File: src/rtl/dht_pkg.sv
// Shared definitions for the DHT11/DHT22 single-wire reader.
package dht_pkg;

   localparam int FRAME_W = 40;

   localparam int DEF_CLK_HZ        = 100_000_000;
   localparam int DEF_POLL_MS       = 2000;
   localparam int DEF_START_US      = 18000;
   localparam int DEF_TIMEOUT_US    = 200;
   localparam int DEF_BIT_THRESH_US = 50;

   typedef enum logic [2:0] {
      ST_IDLE,
      ST_START,
      ST_WAIT_ACK,
      ST_ACK_LOW,
      ST_ACK_HIGH,
      ST_BIT_LOW,
      ST_BIT_HIGH,
      ST_CHECK
   } dht_state_e;

   // Modulo-256 sum of the four payload bytes; must equal the trailing byte.
   function automatic logic [7:0] frame_sum(input logic [FRAME_W-1:0] f);
      logic [7:0] s;
      s = f[39:32] + f[31:24];
      s = s + f[23:16];
      s = s + f[15:8];
      return s;
   endfunction

endpackage

File: src/rtl/dht_us_tick.sv
// Microsecond prescaler: one-clock pulse every CLK_HZ/1e6 clocks.
module dht_us_tick #(
   parameter int CLK_HZ = dht_pkg::DEF_CLK_HZ
) (
   input  logic clk_i,
   input  logic rst_ni,
   output logic us_tick_o
);

   localparam int RELOAD = CLK_HZ / 1_000_000 - 1;
   localparam int CW     = (RELOAD > 0) ? $clog2(RELOAD + 1) : 1;

   logic [CW-1:0] cnt_q, cnt_d;

   // Down-counter reloads at terminal count zero, which is also the tick.
   always_comb begin
      cnt_d = cnt_q - CW'(1);
      if (cnt_q == '0) begin
         cnt_d = CW'(RELOAD);
      end
   end

   // Prescaler register.
   always_ff @(posedge clk_i or negedge rst_ni) begin
      if (!rst_ni) begin
         cnt_q <= '0;
      end else begin
         cnt_q <= cnt_d;
      end
   end

   assign us_tick_o = (cnt_q == '0);

endmodule

File: src/rtl/dht_reader.sv
// DHT11/DHT22 single-wire master: periodic start pulse, response timing,
// 40-bit capture and checksum, publishing good frames on dth_data.
//
// state       | meaning
// ------------+--------------------------------------------------------
// ST_IDLE     | pin released, waiting POLL_MS before the next transaction
// ST_START    | host drives the pin low for START_US
// ST_WAIT_ACK | pin released, waiting for the sensor to pull low
// ST_ACK_LOW  | sensor acknowledge low phase, waiting for rise
// ST_ACK_HIGH | sensor acknowledge high phase, waiting for fall
// ST_BIT_LOW  | bit preamble low, waiting for rise
// ST_BIT_HIGH | bit high phase being timed, fall shifts in one bit
// ST_CHECK    | all bits captured, checksum evaluated this cycle
module dht_reader
   import dht_pkg::*;
#(
   parameter int CLK_HZ        = DEF_CLK_HZ,
   parameter int POLL_MS       = DEF_POLL_MS,
   parameter int START_US      = DEF_START_US,
   parameter int TIMEOUT_US    = DEF_TIMEOUT_US,
   parameter int BIT_THRESH_US = DEF_BIT_THRESH_US
) (
   input  logic               clk,
   input  logic               rst,
   input  logic               dht_in,
   output logic               dht_oe,
   output logic [FRAME_W-1:0] dth_data,
   output logic               data_valid,
   output logic               crc_err,
   output logic               timeout_err,
   output logic               busy
);

   localparam logic [15:0] START_TC   = 16'(START_US);
   localparam logic [15:0] TIMEOUT_TC = 16'(TIMEOUT_US);
   localparam logic [15:0] BIT_TC     = 16'(BIT_THRESH_US);
   localparam logic [15:0] POLL_TC    = 16'(POLL_MS);
   localparam logic [9:0]  MS_TC      = 10'd999;
   localparam logic [5:0]  LAST_BIT   = 6'(FRAME_W - 1);

   logic us_tick;

   dht_us_tick #(
      .CLK_HZ (CLK_HZ)
   ) u_us_tick (
      .clk_i     (clk),
      .rst_ni    (rst),
      .us_tick_o (us_tick)
   );

   logic sync1_q, sync2_q, prev_q;
   logic pin_rise, pin_fall;

   // Two-flop synchronizer plus a delayed copy for edge detection; idles high.
   always_ff @(posedge clk or negedge rst) begin
      if (!rst) begin
         sync1_q <= 1'b1;
         sync2_q <= 1'b1;
         prev_q  <= 1'b1;
      end else begin
         sync1_q <= dht_in;
         sync2_q <= sync1_q;
         prev_q  <= sync2_q;
      end
   end

   assign pin_rise = sync2_q & ~prev_q;
   assign pin_fall = ~sync2_q & prev_q;

   dht_state_e         state_q, state_d;
   logic [15:0]        us_cnt_q, us_cnt_d, us_elapsed;
   logic [9:0]         sub_us_q;
   logic [15:0]        ms_cnt_q;
   logic [FRAME_W-1:0] shift_q;
   logic [5:0]         bit_cnt_q;
   logic               shift_en, to_evt, tmo, bit_val, idle_done;
   logic               enter_idle, enter_start, sum_ok;

   // Elapsed microseconds in the current state including this cycle's tick,
   // so a high phase of exactly N us measures as N.
   assign us_elapsed = us_cnt_q + {15'd0, us_tick};
   assign tmo        = (us_elapsed >= TIMEOUT_TC);
   assign bit_val    = (us_elapsed >= BIT_TC);
   assign idle_done  = (ms_cnt_q == POLL_TC);
   assign sum_ok     = (frame_sum(shift_q) == shift_q[7:0]);

   // Next-state logic; a detected edge wins over a timeout in the same cycle.
   always_comb begin
      state_d  = state_q;
      shift_en = 1'b0;
      to_evt   = 1'b0;
      case (state_q)
         ST_IDLE: begin
            if (idle_done) state_d = ST_START;
         end
         ST_START: begin
            if (us_elapsed >= START_TC) state_d = ST_WAIT_ACK;
         end
         ST_WAIT_ACK: begin
            if (pin_fall) begin
               state_d = ST_ACK_LOW;
            end else if (tmo) begin
               to_evt  = 1'b1;
               state_d = ST_IDLE;
            end
         end
         ST_ACK_LOW: begin
            if (pin_rise) begin
               state_d = ST_ACK_HIGH;
            end else if (tmo) begin
               to_evt  = 1'b1;
               state_d = ST_IDLE;
            end
         end
         ST_ACK_HIGH: begin
            if (pin_fall) begin
               state_d = ST_BIT_LOW;
            end else if (tmo) begin
               to_evt  = 1'b1;
               state_d = ST_IDLE;
            end
         end
         ST_BIT_LOW: begin
            if (pin_rise) begin
               state_d = ST_BIT_HIGH;
            end else if (tmo) begin
               to_evt  = 1'b1;
               state_d = ST_IDLE;
            end
         end
         ST_BIT_HIGH: begin
            if (pin_fall) begin
               shift_en = 1'b1;
               state_d  = (bit_cnt_q == LAST_BIT) ? ST_CHECK : ST_BIT_LOW;
            end else if (tmo) begin
               to_evt  = 1'b1;
               state_d = ST_IDLE;
            end
         end
         ST_CHECK: begin
            state_d = ST_IDLE;
         end
         default: begin
            state_d = ST_IDLE;
         end
      endcase
   end

   // State register.
   always_ff @(posedge clk or negedge rst) begin
      if (!rst) begin
         state_q <= ST_IDLE;
      end else begin
         state_q <= state_d;
      end
   end

   assign enter_idle  = (state_d == ST_IDLE)  && (state_q != ST_IDLE);
   assign enter_start = (state_d == ST_START) && (state_q != ST_START);
   assign us_cnt_d    = (state_d != state_q) ? 16'd0 : us_elapsed;

   // Per-state microsecond counter, cleared on every state change.
   always_ff @(posedge clk or negedge rst) begin
      if (!rst) begin
         us_cnt_q <= '0;
      end else begin
         us_cnt_q <= us_cnt_d;
      end
   end

   // Idle poll timer: microsecond-in-ms counter feeding a ms counter,
   // restarted on every return to IDLE so retries use the same period.
   always_ff @(posedge clk or negedge rst) begin
      if (!rst) begin
         sub_us_q <= '0;
         ms_cnt_q <= '0;
      end else if (enter_idle) begin
         sub_us_q <= '0;
         ms_cnt_q <= '0;
      end else if ((state_q == ST_IDLE) && us_tick) begin
         if (sub_us_q == MS_TC) begin
            sub_us_q <= '0;
            ms_cnt_q <= ms_cnt_q + 16'd1;
         end else begin
            sub_us_q <= sub_us_q + 10'd1;
         end
      end
   end

   // Bit capture: MSB-first shift, cleared at the start of each transaction.
   always_ff @(posedge clk or negedge rst) begin
      if (!rst) begin
         shift_q   <= '0;
         bit_cnt_q <= '0;
      end else if (enter_start) begin
         shift_q   <= '0;
         bit_cnt_q <= '0;
      end else if (shift_en) begin
         shift_q   <= {shift_q[FRAME_W-2:0], bit_val};
         bit_cnt_q <= bit_cnt_q + 6'd1;
      end
   end

   // Registered outputs: pin driver and result pulses land with the IDLE entry.
   always_ff @(posedge clk or negedge rst) begin
      if (!rst) begin
         dht_oe      <= 1'b0;
         dth_data    <= '0;
         data_valid  <= 1'b0;
         crc_err     <= 1'b0;
         timeout_err <= 1'b0;
      end else begin
         dht_oe      <= (state_d == ST_START);
         data_valid  <= (state_q == ST_CHECK) && sum_ok;
         crc_err     <= (state_q == ST_CHECK) && !sum_ok;
         timeout_err <= to_evt;
         if ((state_q == ST_CHECK) && sum_ok) begin
            dth_data <= shift_q;
         end
      end
   end

   assign busy = (state_q != ST_IDLE);

endmodule

File: config.mk
export PLATFORM = asap7
export DESIGN_NAME = dht_reader
export DESIGN_NICKNAME = d
export VERILOG_FILES = /design/src/rtl/dht_pkg.sv /design/src/rtl/dht_us_tick.sv /design/src/rtl/dht_reader.sv
export SDC_FILE = /design/constraint.sdc
export NUM_CORES = 1
export LEC_CHECK = 0
export BUFFER_PORTS_ARGS = -buffer_cell BUFx2_ASAP7_75t_R
export CORE_ASPECT_RATIO = 0.9
export CORE_MARGIN = 1.2
export CORE_UTILIZATION = 35
export CORNER = WC
export DETAILED_ROUTE_END_ITERATION = 12
export GPL_ROUTABILITY_DRIVEN = 0
export SETUP_SLACK_MARGIN = 10.0
export SYNTH_ARGS = -nofsm -noshare
export SYNTH_HDL_FRONTEND = slang
export SYNTH_SLANG_ARGS = --single-unit
File: constraint.sdc
# times in ps, capacitances in fF
create_clock -name clk -period 1068 [get_ports clk]
set_clock_uncertainty 5 [all_clocks]
set_input_delay 213.6 -clock clk [delete_from_list [all_inputs] [get_ports clk]]
set_output_delay 213.6 -clock clk [all_outputs]
set_load 2 [all_outputs]
File: asap7_excerpts/config.mk
# From asap7/config.mk (excerpt)
# The design's config.mk overrides what is set with ?=.
export DONT_USE_CELLS          = *x1p*_ASAP7* *xp*_ASAP7*
export DONT_USE_CELLS          += SDF* ICG*
export MIN_ROUTING_LAYER       ?= M2
export MIN_CLK_ROUTING_LAYER   ?= M4
export MAX_ROUTING_LAYER       ?= M7
File: asap7_excerpts/tech.lef
# From asap7/lef/asap7_tech_1x_201209.lef (excerpt)
LAYER M2
  TYPE ROUTING ;
  DIRECTION HORIZONTAL ;
  WIDTH 0.018 ;
  PITCH 0.045 0.036 ;
END M2
LAYER M3
  TYPE ROUTING ;
  DIRECTION VERTICAL ;
  PITCH 0.036 ;
  WIDTH 0.018 ;
END M3
LAYER M4
  TYPE ROUTING ;
  DIRECTION HORIZONTAL ;
  PITCH 0.048 ;
  WIDTH 0.024 ;
END M4
LAYER M5
  TYPE ROUTING ;
  DIRECTION VERTICAL ;
  PITCH 0.048 ;
  WIDTH 0.024 ;
END M5
LAYER M6
  TYPE ROUTING ;
  DIRECTION HORIZONTAL ;
  PITCH 0.064 ;
  WIDTH 0.032 ;
END M6
LAYER M7
  TYPE ROUTING ;
  DIRECTION VERTICAL ;
  PITCH 0.064 ;
  WIDTH 0.032 ;
  TYPE ROUTING ;
  DIRECTION VERTICAL ;
END M7
# From asap7/lef/asap7sc7p5t_28_R_1x_220121a.lef (excerpt)
SITE asap7sc7p5t
  CLASS CORE ;
  SIZE 0.054 BY 0.270 ;
END asap7sc7p5t
File: asap7_excerpts/setRC.tcl
# From asap7/setRC.tcl (excerpt)
# kohm/um and fF/um, for estimates until the routed wires are extracted.
set_layer_rc -layer M2 -resistance 4.62311E-02 -capacitance 1.84542E-01
set_layer_rc -layer M3 -resistance 3.63251E-02 -capacitance 1.53955E-01
set_layer_rc -layer M4 -resistance 2.03083E-02 -capacitance 1.89434E-01
set_layer_rc -layer M5 -resistance 1.93005E-02 -capacitance 1.71593E-01
set_layer_rc -layer M6 -resistance 1.18619E-02 -capacitance 1.76146E-01
set_layer_rc -layer M7 -resistance 1.25311E-02 -capacitance 1.47030E-01
set_wire_rc -signal -resistance 3.23151E-02 -capacitance 1.73323E-01
set_wire_rc -clock -resistance 5.13971E-02 -capacitance 1.44549E-01
File: asap7_excerpts/cells.lib
/* Parts of the Liberty data used for synthesis and timing (excerpt, values as in the source). It
   holds, for a selection of cell families, the type with the most instances after synthesis of the
   first run. It also covers part of the worst setup path after synthesis of the first run. Some of
   that path's arcs have their delay table, with only the index points near the path's slews and
   loads. Of an arc's conditions, only those that set its delay on the path are kept. The other
   tables are samples, cut to their first index points. Units and nominal conditions, the same in
   each file, are given once. Other cells, attributes and tables are omitted. */
/* asap7/lib/NLDM/asap7sc7p5t_INVBUF_RVT_SS_nldm_220122.lib.gz */
library (asap7sc7p5t_INVBUF_RVT_SS_nldm_211120) {
  delay_model : table_lookup;
  capacitive_load_unit (1,ff);
  leakage_power_unit : "1pW";
  time_unit : "1ps";
  voltage_unit : "1V";
  nom_temperature : 100;
  nom_voltage : 0.63;
  operating_conditions (PVT_0P63V_100C) {
    process : 1;
    temperature : 100;
    voltage : 0.63;
  }
  lu_table_template (delay_template_7x7_x1) {
    variable_1 : input_net_transition;
    variable_2 : total_output_net_capacitance;
  }
  cell (BUFx2_ASAP7_75t_R) {
    area : 0.0729;
    pin (Y) {
      direction : output;
      function : "A";
      max_capacitance : 92.16;
      timing () {
        related_pin : "A";
        timing_sense : positive_unate;
        timing_type : combinational;
        cell_rise (delay_template_7x7_x1) {
          index_1 ("80, 160");
          index_2 ("2.88, 5.76, 11.52");
          values ( \
            "52.3365, 62.1418, 80.8792", \
            "66.7068, 76.5867, 95.437" \
          );
        }
      }
    }
    pin (A) {
      direction : input;
      capacitance : 0.5065;
    }
  }
  cell (INVx1_ASAP7_75t_R) {
    area : 0.04374;
    leakage_power () {
      value : 707.158;
    }
    pin (Y) {
      direction : output;
      function : "!A";
      max_capacitance : 46.08;
    }
    pin (A) {
      direction : input;
      capacitance : 0.578766;
    }
  }
}
/* asap7/lib/NLDM/asap7sc7p5t_OA_RVT_SS_nldm_211120.lib.gz */
library (asap7sc7p5t_OA_RVT_SS_nldm_211120) {
  lu_table_template (delay_template_7x7_x1) {
    variable_1 : input_net_transition;
    variable_2 : total_output_net_capacitance;
  }
  cell (OA21x2_ASAP7_75t_R) {
    area : 0.10206;
    pin (Y) {
      direction : output;
      function : "(A1 * B) + (A2 * B)";
      max_capacitance : 92.16;
      timing () {
        related_pin : "A2";
        timing_sense : positive_unate;
        timing_type : combinational;
        cell_rise (delay_template_7x7_x1) {
          index_1 ("40, 80");
          index_2 ("1.44, 2.88, 5.76");
          values ( \
            "40.7443, 46.4653, 56.5357", \
            "50.5105, 56.3339, 66.6191" \
          );
        }
      }
    }
    pin (A1) {
      direction : input;
      capacitance : 0.513005;
    }
    pin (A2) {
      direction : input;
      capacitance : 0.542924;
    }
    pin (B) {
      direction : input;
      capacitance : 0.531608;
    }
  }
}
/* asap7/lib/NLDM/asap7sc7p5t_SEQ_RVT_SS_nldm_220123.lib */
library (asap7sc7p5t_SEQ_RVT_SS_nldm_220123) {
  lu_table_template (delay_template_7x7) {
    variable_1 : input_net_transition;
    variable_2 : total_output_net_capacitance;
  }
  power_lut_template (passive_power_template_7x1) {
    variable_1 : input_transition_time;
  }
  cell (DFFASRHQNx1_ASAP7_75t_R) {
    area : 0.37908;
    leakage_power () {
      value : 4004.39;
    }
    pin (QN) {
      direction : output;
      function : "IQN";
      max_capacitance : 46.08;
      timing () {
        related_pin : "CLK";
        timing_sense : non_unate;
        timing_type : rising_edge;
        cell_fall (delay_template_7x7) {
          index_1 ("5, 10");
          index_2 ("2.88, 5.76");
          values ( \
            "103.894, 124.444", \
            "105.75, 126.286" \
          );
        }
      }
    }
    pin (CLK) {
      direction : input;
      capacitance : 0.433982;
      internal_power () {
        when : "(!D * !RESETN * !SETN * !QN)";
        rise_power (passive_power_template_7x1) {
          index_1 ("5, 10");
          values ( \
            "0.212268, 0.210696" \
          );
        }
      }
    }
    pin (D) {
      direction : input;
      capacitance : 0.527811;
    }
    pin (RESETN) {
      direction : input;
      capacitance : 0.704025;
    }
    pin (SETN) {
      direction : input;
      capacitance : 1.02641;
    }
    ff (IQN,IQNN) {
      clear : "!SETN";
      clocked_on : "CLK";
      next_state : "!D";
      preset : "!RESETN";
    }
  }
}
/* asap7/lib/NLDM/asap7sc7p5t_SIMPLE_RVT_SS_nldm_211120.lib.gz */
library (asap7sc7p5t_SIMPLE_RVT_SS_nldm_211120) {
  lu_table_template (delay_template_7x7_x1) {
    variable_1 : input_net_transition;
    variable_2 : total_output_net_capacitance;
  }
  cell (NOR3x1_ASAP7_75t_R) {
    area : 0.16038;
    pin (Y) {
      direction : output;
      function : "(!A * !B * !C)";
      max_capacitance : 46.08;
      timing () {
        related_pin : "C";
        timing_sense : negative_unate;
        timing_type : combinational;
        cell_rise (delay_template_7x7_x1) {
          index_1 ("20, 40");
          index_2 ("2.88, 5.76, 11.52");
          values ( \
            "35.8702, 54.3567, 91.1768", \
            "40.1419, 58.655, 95.5173" \
          );
        }
      }
    }
    pin (A) {
      direction : input;
      capacitance : 1.23665;
    }
    pin (B) {
      direction : input;
      capacitance : 1.19875;
    }
    pin (C) {
      direction : input;
      capacitance : 1.15363;
    }
  }
  cell (OR3x1_ASAP7_75t_R) {
    area : 0.08748;
    leakage_power () {
      value : 1201.74;
    }
    pin (Y) {
      direction : output;
      function : "(A) + (B) + (C)";
      max_capacitance : 46.08;
    }
    pin (A) {
      direction : input;
      capacitance : 0.549179;
    }
    pin (B) {
      direction : input;
      capacitance : 0.510903;
    }
    pin (C) {
      direction : input;
      capacitance : 0.511424;
    }
  }
  cell (OR4x1_ASAP7_75t_R) {
    area : 0.10206;
    pin (Y) {
      direction : output;
      function : "(A) + (B) + (C) + (D)";
      max_capacitance : 46.08;
      timing () {
        related_pin : "D";
        timing_sense : positive_unate;
        timing_type : combinational;
        cell_fall (delay_template_7x7_x1) {
          index_1 ("10, 20");
          index_2 ("0.72, 1.44, 2.88");
          values ( \
            "57.9101, 64.2198, 74.318", \
            "59.705, 66.0229, 76.118" \
          );
        }
      }
    }
    pin (A) {
      direction : input;
      capacitance : 0.553988;
    }
    pin (B) {
      direction : input;
      capacitance : 0.50988;
    }
    pin (C) {
      direction : input;
      capacitance : 0.505853;
    }
    pin (D) {
      direction : input;
      capacitance : 0.524946;
    }
  }
  cell (XNOR2x2_ASAP7_75t_R) {
    area : 0.16038;
    pin (Y) {
      direction : output;
      function : "(A * B) + (!A * !B)";
      max_capacitance : 92.16;
      timing () {
        related_pin : "A";
        timing_sense : positive_unate;
        timing_type : combinational;
        when : "B";
        cell_fall (delay_template_7x7_x1) {
          index_1 ("10, 20, 40");
          index_2 ("1.44, 2.88");
          values ( \
            "42.1062, 47.6863", \
            "44.5678, 50.1728", \
            "49.4433, 54.9427" \
          );
        }
      }
    }
    pin (A) {
      direction : input;
      capacitance : 0.902191;
    }
    pin (B) {
      direction : input;
      capacitance : 0.858791;
    }
  }
}
## Yosys cells after proc, flatten, opt, wreduce, memory -nomap -nowiden

Cells that the tools add are included.

- Logic and storage cells: 88
- Output and inout port bits: 45
- Register bits after elaboration: 145
- Bits of input ports: 3

- Bitwise gates (word level): 4
- Reductions and logical operators: 16
- Muxes and demuxes: 28
- Add/sub/neg operators: 8
- Equal/unequal tests: 14
- Order comparisons: 3

Operator list:

| cell | number |
|---|---|
| $mux 40 | 2 |
| $mux 16 | 4 |
| $mux 10 | 3 |
| $add 8x8->8 | 3 |
| $mux 3 | 8 |
| $pmux 3 s8 | 1 |
| $add 16x1->16 | 1 |
| $add 16x1->16 const B | 1 |
| $eq 16x11->1 const B | 1 |
| $ge 16x15->1 const B | 1 |
| $ge 16x6->1 const B | 1 |
| $ge 16x8->1 const B | 1 |
| $eq 3x3->1 const B | 4 |
| $mux 6 | 2 |
| $add 10x1->10 const B | 1 |
| $eq 10x10->1 const B | 1 |
| $eq 8x8->1 | 1 |
| $logic_not 7->1 | 1 |
| $mux 7 | 1 |
| $sub 7x1->7 const B | 1 |
| $add 6x1->6 const B | 1 |
| $eq 3x1->1 const B | 2 |
| $eq 3x2->1 const B | 2 |
| $eq 6x6->1 const B | 1 |
| 15 further kinds | 28 |

## Longest topological paths before layout

Gate-level depths: netlist of the first run.

- Depth in word-level cells: 10
- Mapped depth: 18
- Mapped depth without buffers: 17

## Hierarchy

A second synthesis of the first run with hierarchy kept.

- Cell total of the unflattened synthesis: 774
- Area, all modules: 115.634 sq um

By module, submodules not included:

| module | cells an instance | sequential area each (sq um) | area each (sq um) | times used |
|---|---|---|---|---|
| dht_reader | 751 | 52.313 | 110.954 | 1 |
| dht_us_tick | 23 | 2.654 | 4.680 | 1 |

## Worst setup path before layout of the first run

OpenSTA, ideal clock, no wires.

- Path type: register to register
- From: register shift_q[17]
- To: register dth_data[39]
- Path slack: 49.3 ps
- Cell stages (with the launch flop): 18
- Required time: 1028.5 ps
- Setup time: 34.5 ps
- Buffers on the path: 1
- Data arrival time: 979.3 ps
- Period minus slack after synthesis: 1018.7 ps
- Cell sequence: DFFASRHQNx1 -> INVx1 -> FAx1 -> FAx1 -> INVx1 -> OR3x1 -> FAx1 -> FAx1 -> FAx1 -> INVx1 -> FAx1 -> MAJx2 -> XNOR2x2 -> XNOR2x2 -> OR4x1 -> NOR3x1 -> BUFx2 -> OA21x2

- Longest elaborated chain between the ends: 4

Ends and longest elaborated chain:

| element | line | text |
|---|---|---|
| start, declared | dht_reader.sv:74 | `logic [FRAME_W-1:0] shift_q;` |
| start signal, assigned | dht_reader.sv:199 | `shift_q <= {shift_q[FRAME_W-2:0], bit_val};` |
| $add 8x8->8 | dht_pkg.sv:27 | `s = s + f[23:16];` |
| $add 8x8->8 | dht_pkg.sv:28 | `s = s + f[15:8];` |
| $eq 8x8->1 | dht_reader.sv:85 | `assign sum_ok = (frame_sum(shift_q) == shift_q[7:0]);` |
| $logic_and 1x1->1 | dht_reader.sv:217 | `if ((state_q == ST_CHECK) && sum_ok) begin` |
| end signal, assigned | dht_reader.sv:218 | `dth_data <= shift_q;` |
| end, declared | dht_reader.sv:27 | `output logic [FRAME_W-1:0] dth_data,` |

Every way passes these cells.
A chain may end at the register's enable or synchronous reset.

## Worst setup path in the final report of the first run

- From: register shift_q[25]
- To: register dth_data[39]

- Longest elaborated chain between the ends: 5

Ends and longest elaborated chain:

| element | line | text |
|---|---|---|
| $add 8x8->8 | dht_pkg.sv:26 | `s = f[39:32] + f[31:24];` |
| $add 8x8->8 | dht_pkg.sv:27 |  |
| $add 8x8->8 | dht_pkg.sv:28 |  |
| $eq 8x8->1 | dht_reader.sv:85 |  |
| $logic_and 1x1->1 | dht_reader.sv:217 |  |

Every way passes these cells.

## Use of the excerpt's cells after synthesis of the first run

Instances and area:

| cell | number | area of all instances (sq um) |
|---|---|---|
| DFFASRHQNx1 | 145 | 54.967 |
| INVx1 | 116 | 5.074 |
| OR3x1 | 75 | 6.561 |
| OA21x2 | 56 | 5.715 |
| BUFx2 | 30 | 2.187 |
| XNOR2x2 | 25 | 4.010 |
| OR4x1 | 8 | 0.816 |
| NOR3x1 | 5 | 0.802 |
| other types (29) | 302 | 33.344 |
| total | 762 | 113.476 |

## Slew, load and delay along the worst setup path after synthesis of the first run

OpenSTA, ideal clock, no wires.

- Path type: register to register
- Launch clock arrival: 0.0 ps

Arcs:

| cell | timing arc | edge in and out | slew at the input (ps) | load (fF) | cell delay (ps) |
|---|---|---|---|---|---|
| DFFASRHQNx1 | CLK -> QN | rise -> fall | 0.0 | 3.04 | 103.2 |
| INVx1 | A -> Y | fall -> rise | 61.6 | 1.84 | 35.1 |
| FAx1 | B -> SN | rise -> rise | 42.5 | 1.39 | 80.4 |
| FAx1 | CI -> SN | rise -> rise | 86.2 | 1.48 | 96.2 |
| INVx1 | A -> Y | rise -> fall | 95.3 | 0.51 | 23.4 |
| OR3x1 | B -> Y | fall -> fall | 25.9 | 1.40 | 52.1 |
| FAx1 | CI -> CON | fall -> rise | 27.5 | 1.39 | 43.1 |
| FAx1 | CI -> CON | rise -> fall | 80.0 | 1.40 | 49.9 |
| FAx1 | CI -> CON | fall -> rise | 57.6 | 0.58 | 40.9 |
| INVx1 | A -> Y | rise -> fall | 60.4 | 1.40 | 27.6 |
| FAx1 | CI -> CON | fall -> rise | 28.8 | 1.74 | 48.1 |
| MAJx2 | C -> Y | rise -> rise | 88.6 | 0.86 | 50.2 |
| XNOR2x2 | B -> Y | rise -> fall | 18.8 | 0.90 | 53.5 |
| XNOR2x2 | A -> Y | fall -> fall | 16.3 | 0.52 | 40.1 |
| OR4x1 | D -> Y | fall -> fall | 14.4 | 1.65 | 66.5 |
| NOR3x1 | C -> Y | fall -> rise | 32.1 | 4.98 | 51.9 |
| BUFx2 | A -> Y | rise -> rise | 83.6 | 8.86 | 72.9 |
| OA21x2 | A2 -> Y | rise -> rise | 69.0 | 0.53 | 44.2 |

- Data arrival time: 979.3 ps
- Required time: 1028.5 ps
- Path slack: 49.3 ps

==> flow_metrics.py, run 1 <==
metrics = {
    "layout": {
        "syn_to_final_growth_pct": 15.3,
        "diodes": 0,
        "multi_input_area_um2": 50.7,
        "num-nets-final": 975,
        "fillers": 1595,
        "seqCellArea_um2": 55.0,
        "drive_gt1_share_pct": 25.1,
    },
    "clock_tree": {
        "path_clk_slew_ps": 24,
        "cts_max_level": 4,
        "clk_path_buf_depth": 2,
        "clock_latency_ps": 128,
        "cts_buffers": 17,
        "cts_tree": "done",
        "cts.sinks": 145,
        "root_buffer": "BUFx4",
    },
    "setup_path": {
        "crit_start": "shift_q[25]",
        "worst_setup_path_start_kind": "flop",
        "critPathCaptureType": "flop",
        "critPathKind": "flop to flop",
        "worstPathRequired_ps": 1155,
        "critPathMaxFanout": 44,
        "r2r_start": "shift_q[25]",
        "worstPathArrival_ps": 1113,
    },
    "yosys": {
        "synth_top_area_cell": "DFFASRHQNx1",
        "ys.flop_type": "DFFASRHQNx1",
        "synthCells": 762,
        "synth-compound-area-share_pct": 12.6,
        "synthTopCellsByArea": "DFFASRHQNx1, OR3x1, OA21x2",
        "synth.distinct_cells": 37,
        "synthAdderAreaFrac_pct": 3.17,
        "synth_seq_area_share_pct": 48.4,
        "synth_top_area_share_pct": 48.4,
        "synth_comb_area_leader": "simple AND/OR/NAND/NOR gates",
        "ys_warn_count": 1,
        "syn_area_per_cell_um2": 0.149,
        "synth-async-reset-ratio_pct": 100,
        "synthSimpleGateAreaFrac_pct": 23.3,
        "ys_ff_latch": 145,
        "syn_area_um2": 113,
        "post_synth_xor_area_fraction_pct": 5.65,
    },
    "sta": {
        "final-setup-viol-count": 0,
        "report.final.slew_viol_count": 0,
        "hold_viol": 0,
        "max_freq_ghz": 0.975,
        "tightest_slew_ps": 256,
        "period_needed_ps": 1026,
        "max_slew_margin_pct": 19.9,
        "fin_crit_sh_pct": 96.0,
        "tns_ps": 0,
        "grt_setup_unrepaired": "yes",
    },
    "floorplan": {
        "placeableCoreArea_um2": 316,
        "top_level_ports": 48,
        "dieArea_um2": 417,
        "placement_rows": 62,
        "die_y_um": 19.5,
        "fp.dieW_um": 21.4,
        "initial_core_util_pct": 35.9,
    },
    "route": {
        "first_pass_iters": 4,
        "drtIter0Drc": 166,
        "viasPerCell": 6.56,
        "drc": 0,
        "wl_um": 2010,
        "ant_nets": 0,
        "wire_per_inst_um": 1.84,
        "vias": 7159,
    },
    "global_routing": {
        "grt_overflow_total": 0,
        "grt_max_degree": 96,
        "grt_first_pass_wirelength_um": 3280,
        "grt_pass1_vias": 6581,
        "grt_usage_pct": 6.04,
    },
    "placed_design": {
        "port-buffer-count": 47,
        "dp_hpwl_um": 1410,
    },
    "job": {
        "drv_cap": 0,
    },
    "pwr": {
        "power.leakage_nw": 1520,
        "p_per_area_nw_per_um2": 1500,
        "finalPower_mw": 0.196,
        "vdd_drop_max_mv": 0.788,
    },
    "min_path": {
        "hold_path_class": "flop to flop",
        "hp-start": "sync1_q",
    },
    "outcome": {
        "status": "finished clean",
    },
}
[synth_stat cells, types with 2 or more instances]
master	count
DFFASRHQNx1	145
INVx1	116
OR3x1	75
NAND2x1	64
OA21x2	56
OAI21x1	48
AND3x1	30
BUFx2	30
XNOR2x2	25
AND2x2	20
NOR2x1	19
AND4x1	17
FAx1	17
AO21x1	15
XOR2x2	15
OR2x2	12
AND4x2	9
OR4x1	8
NAND3x1	5
NOR3x1	5
OR5x1	5
AO22x1	3
AOI21x1	3
BUFx3	3
OA211x2	3
AND5x1	2
AND5x2	2
[power breakdown]
group / leakage, nW / switching (mW) / total (mW) / internal (mW)
Sequential: 269 / 0.0000880 / 0.0705 / 0.0701
Combinational: 1160 / 0.00552 / 0.00709 / 0.000407
Clock: 99.2 / 0.0520 / 0.118 / 0.0662
Total: 1520 / 0.0576 / 0.196 / 0.137
[layout make-up]
cell class                      instances  share of cell area (%)
Clock buffer                           21                    3.13
Clock inverter                         10                   0.713
Inverter                              117                    3.92
Multi-Input combinational cell        465                    38.8
Sequential cell                       145                    42.0
Tap cell                              124                    2.76
Tie cell                              145                    4.85
Timing Repair Buffer                   64                    3.79
[critical path, cell delays in order (launching register included)]
cell and delay (ps):
DFFASRHQNx1 93, INVx1 30, FAx1 97, FAx1 85, INVx1 23, OR3x1 52
FAx1 48, FAx1 49, FAx1 41, INVx1 28, FAx1 50, MAJx2 52
XNOR2x2 55, XNOR2x2 41, OR4x1 68, NOR3x1 30, BUFx8 59, OA21x2 54
[per-stage QoR]
stage / hold WS (ps) / instance area (um2) / std cells / util (%) / worst slack (ps)
CTS: 64.4 / 131 / 1091 / 41.3 / 44.1
detailed placement: 64.2 / 126 / 1060 / 39.7 / 50.2
floorplan: 62.2 / 120 / 906 / - / 49.3
global placement: 62.9 / 126 / 1060 / 39.7 / 58.8
finish: 63.6 / 131 / 1091 / 41.3 / 42.3
global route: 69.9 / 131 / 1091 / 41.3 / 6.01
[cells in the final DEF (no fill, tap or decap), drive strengths merged]
cell type / instances
OR3: 75
DFFASRHQN: 145
OA21: 56
AND2: 20
OR2: 12
FA: 17
AND5: 4
AND3: 31
OR4: 9
XOR2: 15
NAND2: 64
AND4: 26
OAI22: 1
OAI21: 48
AOI21: 3
AO21: 15
NOR2: 19
OA31: 1
AO22: 3
NAND3: 6
OR5: 5
NOR3: 5
OA211: 3
XNOR2: 25
BUF: 85
MAJ: 1
INV: 127
AOI211: 1
TIEHI: 145
[path summary, 6_finish.rpt]
check | endpoint | slack (ps) | depth (start not counted)
worst min register to register | sync2_q | 64 | 1
worst max register to register | dth_data[39] | 42 | 17
min in group asynchronous | dth_data[20] | 108 | 1
worst min-delay path | sync2_q | 64 | 1
worst max-delay path | dth_data[39] | 42 | 17
max in group asynchronous | sync2_q | 717 | 2
[kinds of logic (layout without fill, tap and decap cells)]
| logic type | after synthesis | after routing |
|---|---|---|
| adder cells (fa/ha/maj) | 18 | 18 |
| buffers and inverters | 151 | 212 |
| flip-flops | 145 | 145 |
| AO/OA/AOI/OAI | 131 | 131 |
| XOR/XNOR | 40 | 40 |
| other | 1 | 145 |
| AND/OR/NAND/NOR | 276 | 276 |
[timing repair]
action,4_1_cts,5_1_grt
setup buffers,0,0
hold buffers,0,0
resized for setup,0,2
endpoints found under the setup margin,0,25
[layer usage]
| metal | wire (um) | vias up | track usage [%] |
|---|---|---|---|
| M7 | 0 | - | 0 |
| M6 | 0 | 0 | 0 |
| M5 | 51 | 0 | 1.72 |
| M4 | 124 | 51 | 1.89 |
| M3 | 1020 | 270 | 11.8 |
| M2 | 811 | 4133 | 14.2 |
| M1 | - | 2705 | - |
[state kept, by name, indices dropped and copies added, names as in the netlist]
| register | flops |
|---|---|
| sync2_q | 1 |
| us_cnt_q | 16 |
| dth_data | 40 |
| bit_cnt_q | 6 |
| data_valid | 1 |
| dht_oe | 1 |
| u_us_tick.cnt_q | 7 |
| timeout_err | 1 |
| ms_cnt_q | 16 |
| crc_err | 1 |
| state_q | 3 |
| sub_us_q | 10 |
| prev_q | 1 |
| shift_q | 40 |
| sync1_q | 1 |
No activity file was read; power rests on OpenSTA's default activity.
==> run 2: changes to the inputs <==
clock period = 1060 ps   (was 1068 ps; I/O delays follow)
==> flow_metrics.py, run 2 (synthesis gave the netlist of run 1 again) <==
metrics = {
    "route": {
        "drtIter0Drc": 178,
        "wl_um": 1990,
        "drc": 0,
        "ant_nets": 0,
        "first_pass_iters": 4,
        "viasPerCell": 6.60,
        "wire_per_inst_um": 1.82,
        "vias": 7209,
    },
    "pwr": {
        "vdd_drop_max_mv": 0.823,
        "finalPower_mw": 0.193,
        "p_per_area_nw_per_um2": 1480,
        "power.leakage_nw": 1530,
    },
    "setup_path": {
        "worst_setup_path_start_kind": "flop",
        "critPathMaxFanout": 45,
        "worstPathRequired_ps": 1147,
        "critPathCaptureType": "flop",
        "critPathKind": "flop to flop",
        "worstPathArrival_ps": 1109,
        "reg2reg_slack_ps": 38,
    },
    "sta": {
        "fin_crit_sh_pct": 96.4,
        "final-setup-viol-count": 0,
        "tightest_slew_ps": 251,
        "grt_setup_unrepaired": "yes",
        "max_slew_margin_pct": 21.7,
        "report.final.slew_viol_count": 0,
        "max_freq_ghz": 0.978,
        "hold_viol": 0,
        "period_needed_ps": 1022,
    },
    "clock_tree": {
        "cts_tree": "done",
        "path_clk_slew_ps": 24,
        "clk_path_buf_depth": 2,
        "cts.sinks": 145,
        "root_buffer": "BUFx4",
        "clock_latency_ps": 127,
        "cts_max_level": 4,
        "cts_buffers": 17,
    },
    "min_path": {
        "hold_path_class": "flop to flop",
    },
    "layout": {
        "fin_cells": 1093,
        "final_cell_mix": "DFFASRHQNx1, TIEHIx1, INVx1",
        "syn_to_final_growth_pct": 15.3,
        "diodes": 0,
        "num-nets-final": 977,
        "drive_gt1_share_pct": 25.3,
        "reg.largest.list": "dth_data x40, shift_q x40",
    },
    "floorplan": {
        "placeableCoreArea_um2": 316,
        "placement_rows": 62,
        "top_level_ports": 48,
        "die_y_um": 19.5,
        "initial_core_util_pct": 35.9,
        "dieArea_um2": 417,
        "fp.dieW_um": 21.4,
    },
    "global_routing": {
        "grt_usage_pct": 6.01,
        "grt_max_degree": 89,
        "grt_first_pass_wirelength_um": 3280,
        "grt_pass1_vias": 6472,
        "grt_overflow_total": 0,
    },
    "placed_design": {
        "dp_hpwl_um": 1390,
        "port-buffer-count": 47,
        "dp_cells": 1061,
    },
    "job": {
        "drv_cap": 0,
    },
    "outcome": {
        "status": "finished clean",
    },
}
==> run 2: cell count changes in the layout (fill, tap and decap cells not counted) <==
cell	before	now
BUFx10	17	18
BUFx2	60	63
BUFx5	1	0
BUFx8	4	2
INVx4	1	2
INVx5	2	4
INVx6	3	1
==> run 2: worst paths after layout <==
check | from | end | cells after the start
setup / recovery | shift_q[17] | dth_data[30] | 17
hold / removal | sync1_q | sync2_q | 1
min in group asynchronous | rst | dth_data[29] | 1
max in group asynchronous | rst | sync1_q | 2
setup reg to reg | shift_q[17] | dth_data[30] | 17
hold reg to reg | sync1_q | sync2_q | 1
==> run 2: timing repair <==
item                                    CTS  global route
setup buffers                             0             1
endpoints found under the setup margin    0            40
hold buffers                              0             0
resized for setup                         0             4
==> run 2: where the power goes <==
part           total [mW]  leakage (nW)  internal [mW]  switching, mW
Combinational     0.00715          1160       0.000410        0.00557
Clock               0.115          94.3         0.0626         0.0525
Sequential         0.0710           269         0.0706      0.0000779
==> run 2: metrics by stage <==
stage	setup WS, ps	util, %	setup TNS, ps	cell area (um2)	hold WS [ps]
after detailed placement	46.3	39.8	0	126	63.4
after CTS	39.3	41.3	0	131	63.0
after floorplan	41.3	-	0	120	62.2
after global placement	59.2	39.8	0	126	63.4
final	38.0	41.3	0	131	62.2
after global routing	-0.535	41.3	-2.11	131	66.5
==> run 2: area by class of cell <==
class | count | area (um2)
fill | 1567 | 186
sequential | 145 | 55.0
multi-input combinational | 465 | 50.7
tie | 145 | 6.34
timing repair buffer | 66 | 5.19
inverter | 117 | 5.13
clock buffer | 20 | 3.82
tap | 124 | 3.62
clock inverter | 11 | 0.991
==> run 2: worst max-delay path: stages (launching register included) <==
cell,delay [ps]
DFFASRHQNx1,94
INVx1,29
FAx1,100
FAx1,87
INVx1,23
OR3x1,52
FAx1,44
FAx1,52
FAx1,42
INVx1,28
FAx1,50
MAJx2,52
XNOR2x2,55
XNOR2x2,41
OR4x1,68
NOR3x1,34
BUFx10,55
OA21x2,51
==> run 2: per-layer routing <==
metal,vias to the layer above,routed length (um),global-route usage (%)
M5,0,52,1.75
M6,0,0,0
M1,2709,-,-
M3,265,982,11.5
M7,-,0,0
M2,4195,837,14.6
M4,40,120,1.65
